## src/rtl/alu_serial_ctrl_if.sv

```systemverilog
// CPU-side request/response bundle for the bit-serial ALU sequencer.
// The master issues operands and control; the slave returns status and results.
interface alu_serial_ctrl_if #(
    parameter int WIDTH = 32
);
    logic             start_i;
    logic [WIDTH-1:0] src1_i;
    logic [WIDTH-1:0] src2_i;
    logic [3:0]       ALU_control_i;
    logic             busy_o;
    logic             done_o;
    logic [WIDTH-1:0] result_o;
    logic             zero_o;
    logic             cout_o;
    logic             overflow_o;

    modport master (
        output start_i,
        output src1_i,
        output src2_i,
        output ALU_control_i,
        input  busy_o,
        input  done_o,
        input  result_o,
        input  zero_o,
        input  cout_o,
        input  overflow_o
    );

    modport slave (
        input  start_i,
        input  src1_i,
        input  src2_i,
        input  ALU_control_i,
        output busy_o,
        output done_o,
        output result_o,
        output zero_o,
        output cout_o,
        output overflow_o
    );
endinterface

```

## src/rtl/alu_serial_ctrl.sv

```systemverilog
// Bit-serial ALU sequencer driving one external 1-bit slice, LSB first.
// Optional abort_i input is enabled by defining ALU_SERIAL_ABORT_EN.
module alu_serial_ctrl #(
    parameter int WIDTH = 32,
    parameter int CNT_W = 5
) (
    input  logic       clk_i,
    input  logic       rst_i,
`ifdef ALU_SERIAL_ABORT_EN
    input  logic       abort_i,
`endif
    alu_serial_ctrl_if.slave bus,
    output logic       slice_src1_o,
    output logic       slice_src2_o,
    output logic       slice_A_invert_o,
    output logic       slice_B_invert_o,
    output logic       slice_cin_o,
    output logic       slice_less_o,
    output logic [1:0] slice_op_o,
    input  logic       slice_result_i,
    input  logic       slice_cout_i,
    input  logic       slice_set_i
);

    typedef enum logic [1:0] {
        S_IDLE,
        S_RUN,
        S_SLT_FIX,
        S_DONE
    } state_t;

    state_t r_state;
    state_t w_next;

    logic [WIDTH-1:0] r_a;
    logic [WIDTH-1:0] r_b;
    logic             r_ainv;
    logic             r_binv;
    logic [1:0]       r_op;
    logic             r_carry;
    logic [CNT_W-1:0] r_cnt;
    logic [WIDTH-1:0] r_result;
    logic             r_cout_l;
    logic             r_ovf_l;
    logic             r_set_msb;
    logic             r_cout;
    logic             r_ovf;

    logic w_accept;
    logic w_last;
    logic w_abort;
    logic w_is_slt;
    logic w_bit_ovf;

    assign w_accept  = (r_state == S_IDLE) && bus.start_i;
    assign w_last    = (r_cnt == CNT_W'(WIDTH - 1));
    assign w_is_slt  = (r_op == 2'd3);
    assign w_bit_ovf = r_carry ^ slice_cout_i;

`ifdef ALU_SERIAL_ABORT_EN
    assign w_abort = abort_i &&
                     ((r_state == S_RUN) || (r_state == S_SLT_FIX));
`else
    assign w_abort = 1'b0;
`endif

    always_ff @(posedge clk_i or posedge rst_i) begin
        if (rst_i) begin
            r_state <= S_IDLE;
        end else begin
            r_state <= w_next;
        end
    end

    always_comb begin
        w_next = r_state;
        case (r_state)
            S_IDLE: begin
                if (bus.start_i) begin
                    w_next = S_RUN;
                end
            end
            S_RUN: begin
                if (w_abort) begin
                    w_next = S_IDLE;
                end else if (w_last) begin
                    w_next = w_is_slt ? S_SLT_FIX : S_DONE;
                end
            end
            S_SLT_FIX: begin
                w_next = w_abort ? S_IDLE : S_DONE;
            end
            S_DONE: begin
                w_next = S_IDLE;
            end
            default: begin
                w_next = S_IDLE;
            end
        endcase
    end

    // Flags are loaded on the edge entering DONE so they are valid with done_o.
    always_ff @(posedge clk_i or posedge rst_i) begin
        if (rst_i) begin
            r_a       <= '0;
            r_b       <= '0;
            r_ainv    <= 1'b0;
            r_binv    <= 1'b0;
            r_op      <= 2'd0;
            r_carry   <= 1'b0;
            r_cnt     <= '0;
            r_result  <= '0;
            r_cout_l  <= 1'b0;
            r_ovf_l   <= 1'b0;
            r_set_msb <= 1'b0;
            r_cout    <= 1'b0;
            r_ovf     <= 1'b0;
        end else if (w_accept) begin
            r_a      <= bus.src1_i;
            r_b      <= bus.src2_i;
            r_ainv   <= bus.ALU_control_i[3];
            r_binv   <= bus.ALU_control_i[2];
            r_op     <= bus.ALU_control_i[1:0];
            r_carry  <= bus.ALU_control_i[2];
            r_cnt    <= '0;
            r_result <= '0;
            r_cout   <= 1'b0;
            r_ovf    <= 1'b0;
        end else if (w_abort) begin
            r_result <= '0;
        end else if (r_state == S_RUN) begin
            r_result[r_cnt] <= slice_result_i;
            r_carry         <= slice_cout_i;
            r_cnt           <= r_cnt + CNT_W'(1);
            if (w_last) begin
                r_cout_l  <= slice_cout_i;
                r_ovf_l   <= w_bit_ovf;
                r_set_msb <= slice_set_i;
                if (!w_is_slt) begin
                    r_cout <= slice_cout_i;
                    r_ovf  <= (r_op == 2'd2) && w_bit_ovf;
                end
            end
        end else if (r_state == S_SLT_FIX) begin
            r_result[0] <= r_set_msb ^ r_ovf_l;
            r_cout      <= r_cout_l;
            r_ovf       <= 1'b0;
        end
    end

    assign slice_src1_o     = r_a[r_cnt];
    assign slice_src2_o     = r_b[r_cnt];
    assign slice_A_invert_o = r_ainv;
    assign slice_B_invert_o = r_binv;
    assign slice_cin_o      = r_carry;
    assign slice_less_o     = 1'b0;
    assign slice_op_o       = r_op;

    assign bus.busy_o     = (r_state != S_IDLE);
    assign bus.done_o     = (r_state == S_DONE);
    assign bus.result_o   = r_result;
    assign bus.zero_o     = ~|r_result;
    assign bus.cout_o     = r_cout;
    assign bus.overflow_o = r_ovf;

endmodule

```

## src/flat_wrapper.sv

```systemverilog
// flat-port wrapper written by rule: the top's interface ports become plain ports
module alu_serial_ctrl_flat 
#(
    parameter int WIDTH = 32,
    parameter int CNT_W = 5
)
  (clk_i, rst_i, slice_src1_o, slice_src2_o, slice_A_invert_o, slice_B_invert_o, slice_cin_o, slice_less_o, slice_op_o, slice_result_i, slice_cout_i, slice_set_i, bus_start_i, bus_src1_i, bus_src2_i, bus_ALU_control_i, bus_busy_o, bus_done_o, bus_result_o, bus_zero_o, bus_cout_o, bus_overflow_o);
  alu_serial_ctrl_if #(.WIDTH(WIDTH)) bus_i ();
  input  logic clk_i;
  input  logic rst_i;
  output logic slice_src1_o;
  output logic slice_src2_o;
  output logic slice_A_invert_o;
  output logic slice_B_invert_o;
  output logic slice_cin_o;
  output logic slice_less_o;
  output logic [1:0] slice_op_o;
  input  logic slice_result_i;
  input  logic slice_cout_i;
  input  logic slice_set_i;
  input wire logic [$bits(bus_i.start_i)-1:0] bus_start_i;
  input wire logic [$bits(bus_i.src1_i)-1:0] bus_src1_i;
  input wire logic [$bits(bus_i.src2_i)-1:0] bus_src2_i;
  input wire logic [$bits(bus_i.ALU_control_i)-1:0] bus_ALU_control_i;
  output wire logic [$bits(bus_i.busy_o)-1:0] bus_busy_o;
  output wire logic [$bits(bus_i.done_o)-1:0] bus_done_o;
  output wire logic [$bits(bus_i.result_o)-1:0] bus_result_o;
  output wire logic [$bits(bus_i.zero_o)-1:0] bus_zero_o;
  output wire logic [$bits(bus_i.cout_o)-1:0] bus_cout_o;
  output wire logic [$bits(bus_i.overflow_o)-1:0] bus_overflow_o;
  assign bus_i.start_i = bus_start_i;
  assign bus_i.src1_i = bus_src1_i;
  assign bus_i.src2_i = bus_src2_i;
  assign bus_i.ALU_control_i = bus_ALU_control_i;
  assign bus_busy_o = bus_i.busy_o;
  assign bus_done_o = bus_i.done_o;
  assign bus_result_o = bus_i.result_o;
  assign bus_zero_o = bus_i.zero_o;
  assign bus_cout_o = bus_i.cout_o;
  assign bus_overflow_o = bus_i.overflow_o;
  alu_serial_ctrl #(.WIDTH(WIDTH), .CNT_W(CNT_W)) u_core (.clk_i(clk_i), .rst_i(rst_i), .bus(bus_i), .slice_src1_o(slice_src1_o), .slice_src2_o(slice_src2_o), .slice_A_invert_o(slice_A_invert_o), .slice_B_invert_o(slice_B_invert_o), .slice_cin_o(slice_cin_o), .slice_less_o(slice_less_o), .slice_op_o(slice_op_o), .slice_result_i(slice_result_i), .slice_cout_i(slice_cout_i), .slice_set_i(slice_set_i));
endmodule
```

## config.mk

```make
export PLATFORM = asap7
export DESIGN_NAME = alu_serial_ctrl_flat
export DESIGN_NICKNAME = d
export VERILOG_FILES = /design/src/rtl/alu_serial_ctrl_if.sv /design/src/rtl/alu_serial_ctrl.sv /design/src/flat_wrapper.sv
export SDC_FILE = /design/constraint.sdc
export NUM_CORES = 1
export LEC_CHECK = 0
export BUFFER_PORTS_ARGS = -buffer_cell BUFx3_ASAP7_75t_R
export CORE_UTILIZATION = 30
export CORNER = BC
export DETAILED_ROUTE_END_ITERATION = 10
export PLACE_DENSITY = 0.52
export SYNTH_ARGS = -nofsm -noshare
export SYNTH_HDL_FRONTEND = slang
export SYNTH_SLANG_ARGS = --single-unit
```

## constraint.sdc

```tcl
# times in ps, capacitances in fF
create_clock -name clk_i -period 325 [get_ports clk_i]
set_clock_uncertainty 20 [all_clocks]
set_input_delay 32.5 -clock clk_i [delete_from_list [all_inputs] [get_ports clk_i]]
set_output_delay 32.5 -clock clk_i [all_outputs]
set_load 1 [all_outputs]
```

## asap7_excerpts/config.mk

```make
# Some lines of asap7/config.mk
# The design's config.mk overrides what is set with ?=.
export DONT_USE_CELLS          = *x1p*_ASAP7* *xp*_ASAP7*
export DONT_USE_CELLS          += SDF* ICG*
export MIN_ROUTING_LAYER       ?= M2
export MIN_CLK_ROUTING_LAYER   ?= M4
export MAX_ROUTING_LAYER       ?= M7
```

## asap7_excerpts/tech.lef

```lef
# Some lines of asap7/lef/asap7_tech_1x_201209.lef
LAYER M2
  TYPE ROUTING ;
  DIRECTION HORIZONTAL ;
  WIDTH 0.018 ;
  PITCH 0.045 0.036 ;
END M2
LAYER M3
  TYPE ROUTING ;
  DIRECTION VERTICAL ;
  PITCH 0.036 ;
  WIDTH 0.018 ;
END M3
LAYER M4
  TYPE ROUTING ;
  DIRECTION HORIZONTAL ;
  PITCH 0.048 ;
  WIDTH 0.024 ;
END M4
LAYER M5
  TYPE ROUTING ;
  DIRECTION VERTICAL ;
  PITCH 0.048 ;
  WIDTH 0.024 ;
END M5
LAYER M6
  TYPE ROUTING ;
  DIRECTION HORIZONTAL ;
  PITCH 0.064 ;
  WIDTH 0.032 ;
END M6
LAYER M7
  TYPE ROUTING ;
  DIRECTION VERTICAL ;
  PITCH 0.064 ;
  WIDTH 0.032 ;
  TYPE ROUTING ;
  DIRECTION VERTICAL ;
END M7
# Some lines of asap7/lef/asap7sc7p5t_28_R_1x_220121a.lef
SITE asap7sc7p5t
  CLASS CORE ;
  SIZE 0.054 BY 0.270 ;
END asap7sc7p5t
```

## asap7_excerpts/setRC.tcl

```tcl
# Some lines of asap7/setRC.tcl
# kohm/um and fF/um, for estimates until the routed wires are extracted.
set_layer_rc -layer M2 -resistance 4.62311E-02 -capacitance 1.84542E-01
set_layer_rc -layer M3 -resistance 3.63251E-02 -capacitance 1.53955E-01
set_layer_rc -layer M4 -resistance 2.03083E-02 -capacitance 1.89434E-01
set_layer_rc -layer M5 -resistance 1.93005E-02 -capacitance 1.71593E-01
set_layer_rc -layer M6 -resistance 1.18619E-02 -capacitance 1.76146E-01
set_layer_rc -layer M7 -resistance 1.25311E-02 -capacitance 1.47030E-01
set_wire_rc -signal -resistance 3.23151E-02 -capacitance 1.73323E-01
set_wire_rc -clock -resistance 5.13971E-02 -capacitance 1.44549E-01
```

## asap7_excerpts/cells.lib

```liberty
/* An excerpt, not the whole library; the values are those that the flow read. Cells: for some kinds
   of gate, the type with the most total area after synthesis. It also covers part of the worst
   setup path after synthesis. Delay tables are given for some arcs of that path, cut to the rows
   and columns near its slews and loads. Where several tables fit an arc's edges, the slowest sets
   its delay; tables that set no delay on this path are left out. The other tables are samples, cut
   to their first index points. All files have the units and conditions of the first. Everything
   else is left out. */
/* asap7/lib/NLDM/asap7sc7p5t_AO_RVT_FF_nldm_211120.lib.gz */
library (asap7sc7p5t_AO_RVT_FF_nldm_211120) {
  delay_model : table_lookup;
  capacitive_load_unit (1,ff);
  leakage_power_unit : "1pW";
  time_unit : "1ps";
  voltage_unit : "1V";
  input_threshold_pct_fall : 50;
  input_threshold_pct_rise : 50;
  nom_temperature : 0;
  nom_voltage : 0.77;
  output_threshold_pct_fall : 50;
  output_threshold_pct_rise : 50;
  slew_lower_threshold_pct_fall : 10;
  slew_lower_threshold_pct_rise : 10;
  slew_upper_threshold_pct_fall : 90;
  slew_upper_threshold_pct_rise : 90;
  operating_conditions (PVT_0P77V_0C) {
    process : 1;
    temperature : 0;
    voltage : 0.77;
  }
  lu_table_template (delay_template_7x7_x1) {
    variable_1 : input_net_transition;
    variable_2 : total_output_net_capacitance;
  }
  cell (AO32x1_ASAP7_75t_R) {
    area : 0.11664;
    pin (Y) {
      direction : output;
      function : "(A1 * A2 * A3) + (B1 * B2)";
      max_capacitance : 46.08;
      timing () {
        related_pin : "B2";
        timing_sense : positive_unate;
        timing_type : combinational;
        when : "(A1 * A2 * !A3 * B1)";
        cell_fall (delay_template_7x7_x1) {
          index_1 ("10, 20");
          index_2 ("0.72, 1.44, 2.88");
          values ( \
            "22.3644, 24.8512, 28.9608", \
            "25.5046, 27.9711, 32.1009" \
          );
        }
      }
    }
    pin (A1) {
      direction : input;
      capacitance : 0.555933;
    }
    pin (A2) {
      direction : input;
      capacitance : 0.469737;
    }
    pin (A3) {
      direction : input;
      capacitance : 0.517448;
    }
    pin (B1) {
      direction : input;
      capacitance : 0.485909;
    }
    pin (B2) {
      direction : input;
      capacitance : 0.443089;
    }
  }
}
/* asap7/lib/NLDM/asap7sc7p5t_INVBUF_RVT_FF_nldm_220122.lib.gz */
library (asap7sc7p5t_INVBUF_RVT_FF_nldm_211120) {
  lu_table_template (delay_template_7x7_x1) {
    variable_1 : input_net_transition;
    variable_2 : total_output_net_capacitance;
  }
  cell (BUFx2_ASAP7_75t_R) {
    area : 0.0729;
    leakage_power () {
      value : 86.9786;
    }
    pin (Y) {
      direction : output;
      function : "A";
      max_capacitance : 92.16;
      timing () {
        related_pin : "A";
        timing_sense : positive_unate;
        timing_type : combinational;
        cell_rise (delay_template_7x7_x1) {
          index_1 ("10, 20, 40, 80");
          index_2 ("5.76, 11.52, 23.04");
          values ( \
            "20.7855, 28.5441, 43.7948", \
            "23.4934, 31.2509, 46.5124", \
            "27.2907, 35.1222, 50.3904", \
            "32.3042, 40.0777, 55.4388" \
          );
        }
      }
    }
    pin (A) {
      direction : input;
      capacitance : 0.577042;
    }
  }
}
/* asap7/lib/NLDM/asap7sc7p5t_OA_RVT_FF_nldm_211120.lib.gz */
library (asap7sc7p5t_OA_RVT_FF_nldm_211120) {
  cell (OA21x2_ASAP7_75t_R) {
    area : 0.10206;
    leakage_power () {
      value : 118.393;
    }
    pin (Y) {
      direction : output;
      function : "(A1 * B) + (A2 * B)";
      max_capacitance : 92.16;
    }
    pin (A1) {
      direction : input;
      capacitance : 0.618357;
    }
    pin (A2) {
      direction : input;
      capacitance : 0.64849;
    }
    pin (B) {
      direction : input;
      capacitance : 0.636321;
    }
  }
}
/* asap7/lib/NLDM/asap7sc7p5t_SIMPLE_RVT_FF_nldm_211120.lib.gz */
library (asap7sc7p5t_SIMPLE_RVT_FF_nldm_250407) {
  lu_table_template (delay_template_7x7) {
    variable_1 : input_net_transition;
    variable_2 : total_output_net_capacitance;
  }
  power_lut_template (power_template_7x7) {
    variable_1 : input_transition_time;
    variable_2 : total_output_net_capacitance;
  }
  cell (NAND2x1_ASAP7_75t_R) {
    area : 0.08748;
    cell_leakage_power : 73.0228;
    leakage_power () {
      value : 73.0228;
    }
    pin (Y) {
      direction : output;
      function : "(!A) + (!B)";
      max_capacitance : 46.08;
      internal_power () {
        related_pin : "B";
        rise_power (power_template_7x7) {
          index_1 ("5, 10");
          index_2 ("0.72, 1.44, 2.88");
          values ( \
            "0.258992, 0.283162, 0.305277", \
            "0.236216, 0.257186, 0.281577" \
          );
        }
      }
    }
    pin (A) {
      direction : input;
      capacitance : 1.07898;
    }
    pin (B) {
      direction : input;
      capacitance : 1.08055;
    }
  }
  cell (NOR2x1_ASAP7_75t_R) {
    area : 0.08748;
    pin (Y) {
      direction : output;
      function : "(!A * !B)";
      max_capacitance : 46.08;
      timing () {
        related_pin : "A";
        timing_sense : negative_unate;
        timing_type : combinational;
        cell_fall (delay_template_7x7) {
          index_1 ("20, 40, 80");
          index_2 ("0.72, 1.44");
          values ( \
            "10.7685, 13.0528", \
            "13.8616, 16.8677", \
            "18.0619, 21.9238" \
          );
        }
      }
    }
    pin (A) {
      direction : input;
      capacitance : 1.08944;
    }
    pin (B) {
      direction : input;
      capacitance : 1.10419;
    }
  }
  cell (OR3x1_ASAP7_75t_R) {
    area : 0.08748;
    cell_leakage_power : 72.8067;
    leakage_power () {
      value : 72.8067;
    }
    pin (Y) {
      direction : output;
      function : "(A) + (B) + (C)";
      max_capacitance : 46.08;
    }
    pin (A) {
      direction : input;
      capacitance : 0.653695;
    }
    pin (B) {
      direction : input;
      capacitance : 0.613187;
    }
    pin (C) {
      direction : input;
      capacitance : 0.646268;
    }
  }
  cell (OR5x1_ASAP7_75t_R) {
    area : 0.11664;
    pin (Y) {
      direction : output;
      function : "(A) + (B) + (C) + (D) + (E)";
      max_capacitance : 46.08;
      timing () {
        related_pin : "E";
        timing_sense : positive_unate;
        timing_type : combinational;
        cell_fall (delay_template_7x7) {
          index_1 ("10, 20, 40");
          index_2 ("0.72, 1.44, 2.88");
          values ( \
            "32.3439, 35.5111, 40.6736", \
            "33.7983, 36.968, 42.1233", \
            "36.176, 39.3605, 44.5211" \
          );
        }
      }
    }
    pin (A) {
      direction : input;
      capacitance : 0.56734;
    }
    pin (B) {
      direction : input;
      capacitance : 0.522478;
    }
    pin (C) {
      direction : input;
      capacitance : 0.520474;
    }
    pin (D) {
      direction : input;
      capacitance : 0.52088;
    }
    pin (E) {
      direction : input;
      capacitance : 0.561649;
    }
  }
}
/* asap7/lib/NLDM/asap7sc7p5t_SEQ_RVT_FF_nldm_220123.lib */
library (asap7sc7p5t_SEQ_RVT_FF_nldm_220123) {
  lu_table_template (delay_template_7x7) {
    variable_1 : input_net_transition;
    variable_2 : total_output_net_capacitance;
  }
  power_lut_template (passive_power_template_7x1) {
    variable_1 : input_transition_time;
  }
  cell (DFFASRHQNx1_ASAP7_75t_R) {
    area : 0.37908;
    leakage_power () {
      value : 190.671;
    }
    pin (QN) {
      direction : output;
      function : "IQN";
      max_capacitance : 46.08;
      timing () {
        related_pin : "CLK";
        timing_sense : non_unate;
        timing_type : rising_edge;
        cell_fall (delay_template_7x7) {
          index_1 ("5, 10");
          index_2 ("0.72, 1.44, 2.88");
          values ( \
            "36.5224, 40.4407, 46.7566", \
            "38.0546, 41.9779, 48.2945" \
          );
        }
      }
    }
    pin (CLK) {
      direction : input;
      capacitance : 0.503152;
      internal_power () {
        when : "(!D * !RESETN * !SETN * !QN)";
        rise_power (passive_power_template_7x1) {
          index_1 ("5, 10, 20");
          values ( \
            "0.3345, 0.32966, 0.324972" \
          );
        }
      }
    }
    pin (D) {
      direction : input;
      capacitance : 0.623429;
    }
    pin (RESETN) {
      direction : input;
      capacitance : 0.802909;
    }
    pin (SETN) {
      direction : input;
      capacitance : 1.16446;
    }
    ff (IQN,IQNN) {
      clear : "!SETN";
      clocked_on : "CLK";
      next_state : "!D";
      preset : "!RESETN";
    }
  }
}
```

Word level (Yosys, flattened, before mapping)
Cells that the tools add are included.

Flip-flop bits (word level): 113. Latch bits: 0. RAM bits: 0. ROM bits: 0. Output and inout bits: 45. Memories kept: 0.

$add $sub $neg: 1. Multipliers: 0. Divide/modulo/power cells: 0. $lt $le $gt $ge: 2. Equality and inequality tests: 10. Shift operators: 0. Multiplexer cells: 29. Bitwise operators: 3. Reduce and logical (&&, ||, !) cells: 12.

Operator list (count): bitwise mux 32 bit (1); two-way mux 32 bit (1); OR reduction 32 bit (1); two-way mux 31 bit (1); two-way mux 1 bit (18); binary-select mux 1 bit (select 5 bit) (2); two-way mux 5 bit (2); equality test 2 bit (second input constant) (4); one-hot mux 2 bit (4 select lines) (1); less-than comparator 5 x 6 -> 1 bit (second input constant) (1); AND reduction 3 bit (2); adder 5 x 1 -> 5 bit (second input constant) (1); demux 1 bit (select 5 bit) (1); equality test 5 bit (second input constant) (1); greater-or-equal comparator 5 x 1 -> 1 bit (second input constant) (1); two-way mux 2 bit (2); nonzero test 2 bit (2); logical AND 1 bit (3); != test 3 x 1 -> 1 bit (second input constant) (1); != test 3 x 2 -> 1 bit (second input constant) (1); nonzero test 3 bit (1); equality test 2 x 1 -> 1 bit (second input constant) (1); zero test 2 bit (1); != test 2 x 1 -> 1 bit (second input constant) (1); other kinds (5) (6).

Depth between registers and ports, before layout
Depth in word-level cells: 7. Depth in mapped cells: 8.

Least setup slack after synthesis
OpenSTA, ideal clock, no wires.

Path kind: reg-to-output. Start: reg u_core.r_cnt[0]. End: out slice_src2_o. Data arrival time: 183.0 ps. Required time: 272.5 ps. Path slack: 89.5 ps. Stages on the path, launching flop included: 7. Path through: DFFASRHQNx1 INVx1 BUFx2 NOR2x1 AO32x1 OR5x1 OR5x1.

Longest elaborated chain between the ends: 2.

Ends and longest elaborated chain: start: declaration (RTL line alu_serial_ctrl.sv:41) `logic [CNT_W-1:0] r_cnt;`; start signal: assignment (RTL line alu_serial_ctrl.sv:134) `r_cnt <= r_cnt + CNT_W'(1);`; binary-select mux 1 bit (select 5 bit) (RTL line alu_serial_ctrl.sv:152) `assign slice_src2_o = r_b[r_cnt];`; two-way mux 1 bit (implied by the code) (RTL line alu_serial_ctrl.sv:152); end: declaration (RTL line flat_wrapper.sv:12) `output logic slice_src2_o;`.

Every way passes these cells. The select of a mux whose other input is x is not followed.

Worst setup path in the final report
Start: reg u_core.r_cnt[1]. End: out slice_src2_o.

The elaborated chain is that of the path after synthesis.

Cells and area after synthesis, for the excerpt's cell types
Instances and area: DFFASRHQNx1 (count 113, area of all instances 42.836 sq um); NAND2x1 (count 113, area of all instances 9.885 sq um); OA21x2 (count 73, area of all instances 7.450 sq um); OR3x1 (count 34, area of all instances 2.974 sq um); BUFx2 (count 34, area of all instances 2.479 sq um); AO32x1 (count 7, area of all instances 0.816 sq um); NOR2x1 (count 9, area of all instances 0.787 sq um); OR5x1 (count 3, area of all instances 0.350 sq um); other types (22) (count 237, area of all instances 20.791 sq um); all cells (count 623, area of all instances 88.369 sq um).

Slew, load and delay along the worst setup path after synthesis
OpenSTA, ideal clock, no wires.

Path kind: reg-to-output. Clock arrival at the launching flip-flop: 0.0 ps.

Arcs: DFFASRHQNx1 (timing arc CLK to QN, edge in and out rise to fall, input slew 0.0 ps, fanout 3, load 1.92 fF, arc delay 41.0 ps); INVx1 (timing arc A to Y, edge in and out fall to rise, input slew 21.6 ps, fanout 6, load 3.61 fF, arc delay 18.5 ps); BUFx2 (timing arc A to Y, edge in and out rise to rise, input slew 25.7 ps, fanout 10, load 6.83 fF, arc delay 26.0 ps); NOR2x1 (timing arc A to Y, edge in and out rise to fall, input slew 23.4 ps, fanout 2, load 0.88 fF, arc delay 11.8 ps); AO32x1 (timing arc B2 to Y, edge in and out fall to fall, input slew 12.6 ps, fanout 1, load 0.52 fF, arc delay 22.5 ps); OR5x1 (timing arc C to Y, edge in and out fall to fall, input slew 7.8 ps, fanout 1, load 0.56 fF, arc delay 29.6 ps); OR5x1 (timing arc E to Y, edge in and out fall to fall, input slew 10.5 ps, fanout 1, load 1.00 fF, arc delay 33.6 ps).

Data arrival time: 183.0 ps. Required time: 272.5 ps. Path slack: 89.5 ps.

==> flow_summary.ini <==
[status]
status = complete, no violations

[clock_tree]
cts_tree = built
cts_buffer_depth = 2
clk_pin_slew_ps = 11
clk-insertion-delay-late_ps = 62
cts-htree-levels = 4
root_buffer = BUFx4
clock-sinks = 113
cts_buffers = 17

[power]
ir_worst_vdd_mv = 6.962
power_mw = 3.551
power.static_leakage_nw = 75.12
p_per_area_nw_per_um2 = 26460

[setup_path]
endpoint_kind = output port
crit_fanout = 5
crit_type = flop to output port
crit_path_start_kind = flop
arrival_ps = 266
required_ps = 273
worst-r2r-cell-count = 5

[global_route]
grt_pass1_vias = 6929
grt_max_degree = 44
grt_pass1_wl_um = 3514
grt-ovfl-total = 0
grt_usage_pct = 7.616

[layout]
antennaDiodeCount = 0
drive_gt1_share_pct = 52.61
design_area_um2 = 134.2
nNetsFinal = 1228
area_delta_synth_final_pct = 51.91
fillers = 1564
final_cell_mix = 288 x BUFx2, 146 x BUFx3, 113 x DFFASRHQNx1, 113 x TIEHIx1, 112 x NAND2x1
layout_commonest_cell = BUFx2

[sta]
fin_crit_sh_pct = 97.97
drv_slew = 0
rsz0062_at_grt = yes
period_needed_ps = 318.4
slew_headroom_pct = 52.91
fmax_ghz = 3.141
tightest_slew_ps = 150.7
fin_ws_ps = 6.589
finalSetupTns_ps = 0
setup_violations = 0
finalHoldViolCount = 0

[hold_path]
hold_class = input pin to flop
hold_depth = 5

[route]
route.antenna.remaining_nets = 0
firstDrtPassIters = 3
drt_wl_total_um = 2391
drtIter0Drc = 157
vias = 7708
drc = 0
wl_per_cell_um = 1.849
viasPerCell = 5.961

[yosys]
synthCells = 623
yosys_warnings = 1
ys_seq_area_share_pct = 48.47
synth_cell_type_count = 30
syn_area_per_cell_um2 = 0.1418
synth.ff_latch_count = 113
netlist_area_um2 = 88.37
postSynth.asyncResetShare_pct = 100.0
synth_ff_type = DFFASRHQNx1

[job]
cap_violations = 0

[place]
hpwl_um = 1619
io_buffers = 117
placed_area_um2 = 105.9
finalWeightedCongestion = 0.5491
pre_cts_slack_ps = 45.55

[die]
coreArea_um2 = 291.2
io_pins = 119
die_h_um = 19.16
die_w_um = 19.16
start_util_pct = 30.35
die_area_um2 = 367.2
std_cell_rows = 63
[where the power goes]
group          leakage (nW)  switching, mW  total (mW)  internal (mW)
logic                  57.0          0.773        1.82           1.05
registers              13.7          0.209        1.11          0.904
clock network          4.46          0.241       0.617          0.376
[layout make-up]
class / count / area, um^2 / area share (%)
clock buffers: 24 / 4.345 / 3.237
clock inverters: 8 / 0.6269 / 0.4670
inverters: 56 / 2.537 / 1.890
multi-input cells: 407 / 39.54 / 29.46
flip-flops and latches: 113 / 42.84 / 31.91
well taps: 126 / 3.674 / 2.737
tie cells: 114 / 4.986 / 3.715
repair buffers: 445 / 35.69 / 26.59
[worst max-delay path, stage by stage (launching register included)]
cell         delay, ps
DFFASRHQNx1         42
BUFx6f              17
BUFx4               21
AND2x2              16
AOI21x1              7
AO32x1              23
OR5x1               30
OR5x1               30
BUFx3               16
[metal layers]
| metal | vias to the layer above | global-route usage [%] | wire length, um |
|---|---|---|---|
| M7 | - | 0 | 0 |
| M6 | 0 | 0 | 0 |
| M5 | 0 | 2.162 | 62 |
| M4 | 72 | 2.186 | 151 |
| M3 | 353 | 14.86 | 1166 |
| M2 | 4226 | 18.07 | 1009 |
| M1 | 3057 | - | - |
[kinds of logic (layout without fill, tap and decap cells)]
family	count (synthesis)	in the layout	synth area share, %
XOR/XNOR	3	3	0.5445
buffers and inverters	101	533	7.045
other	2	114	0.09899
flip-flops	113	113	48.47
AO/OA/AOI/OAI	150	150	17.87
AND/OR/NAND/NOR	254	254	25.97
[state kept, by name, indices dropped and copies added (netlist names)]
register	flops
u_core.bus.result_o	32
u_core.r_a	32
u_core.r_b	32
u_core.r_cnt	5
u_core.r_state	2
u_core.slice_op_o	2
u_core.bus.cout_o	1
u_core.bus.overflow_o	1
u_core.r_cout_l	1
u_core.r_ovf_l	1
u_core.r_set_msb	1
u_core.slice_A_invert_o	1
u_core.slice_B_invert_o	1
u_core.slice_cin_o	1
[final timing paths]
kind,to,startpoint,slack (ps)
max,slice_src2_o,u_core.r_cnt[1],7
min,u_core.r_b[0],bus_src2_i[0],2
max reg2reg,u_core.r_b[3],u_core.r_state[1],61
min reg2reg,u_core.bus.cout_o,u_core.bus.cout_o,21
max in group asynchronous,u_core.r_b[0],rst_i,200
min in group asynchronous,u_core.bus.result_o[23],rst_i,7
[cell usage after synthesis (3+ instances only)]
cell	number	area, um^2
AND2x2	10	0.8748
BUFx2	34	2.479
NAND2x1	113	9.885
OA21x2	73	7.450
AO21x1	23	2.012
AND3x1	28	2.449
OR3x1	34	2.974
AND5x1	5	0.5832
AND4x1	20	2.041
DFFASRHQNx1	113	42.84
BUFx6f	4	0.5832
OR5x1	3	0.3499
AO32x1	7	0.8165
OAI21x1	20	2.333
BUFx3	5	0.4374
OA211x2	21	2.449
OR4x1	9	0.9185
INVx1	54	2.362
OR2x2	22	1.925
AOI21x1	5	0.5832
NOR2x1	9	0.7873
[per-stage QoR]
| stage | hold slack [ps] | instances | util (%) |
|---|---|---|---|
| after detailed placement | 20.56 | 955 | 36.35 |
| final | 2.293 | 1293 | 46.10 |
| after global routing | 0.6963 | 1293 | 46.10 |
| after global placement | 20.25 | 955 | 36.35 |
| after CTS | -36.25 | 1194 | 43.32 |
| after floorplan | 17.38 | 735 | - |
[what timing repair did]
action | CTS | global route
gates cloned | 0 | 3
endpoints found under the setup margin | 2 | 2
endpoints found under the hold margin | 122 | 125
pin swaps | 2 | 1
resized for setup | 3 | 12
setup buffers | 6 | 12
hold buffers | 201 | 84
No activity file was read; power rests on OpenSTA's default activity.
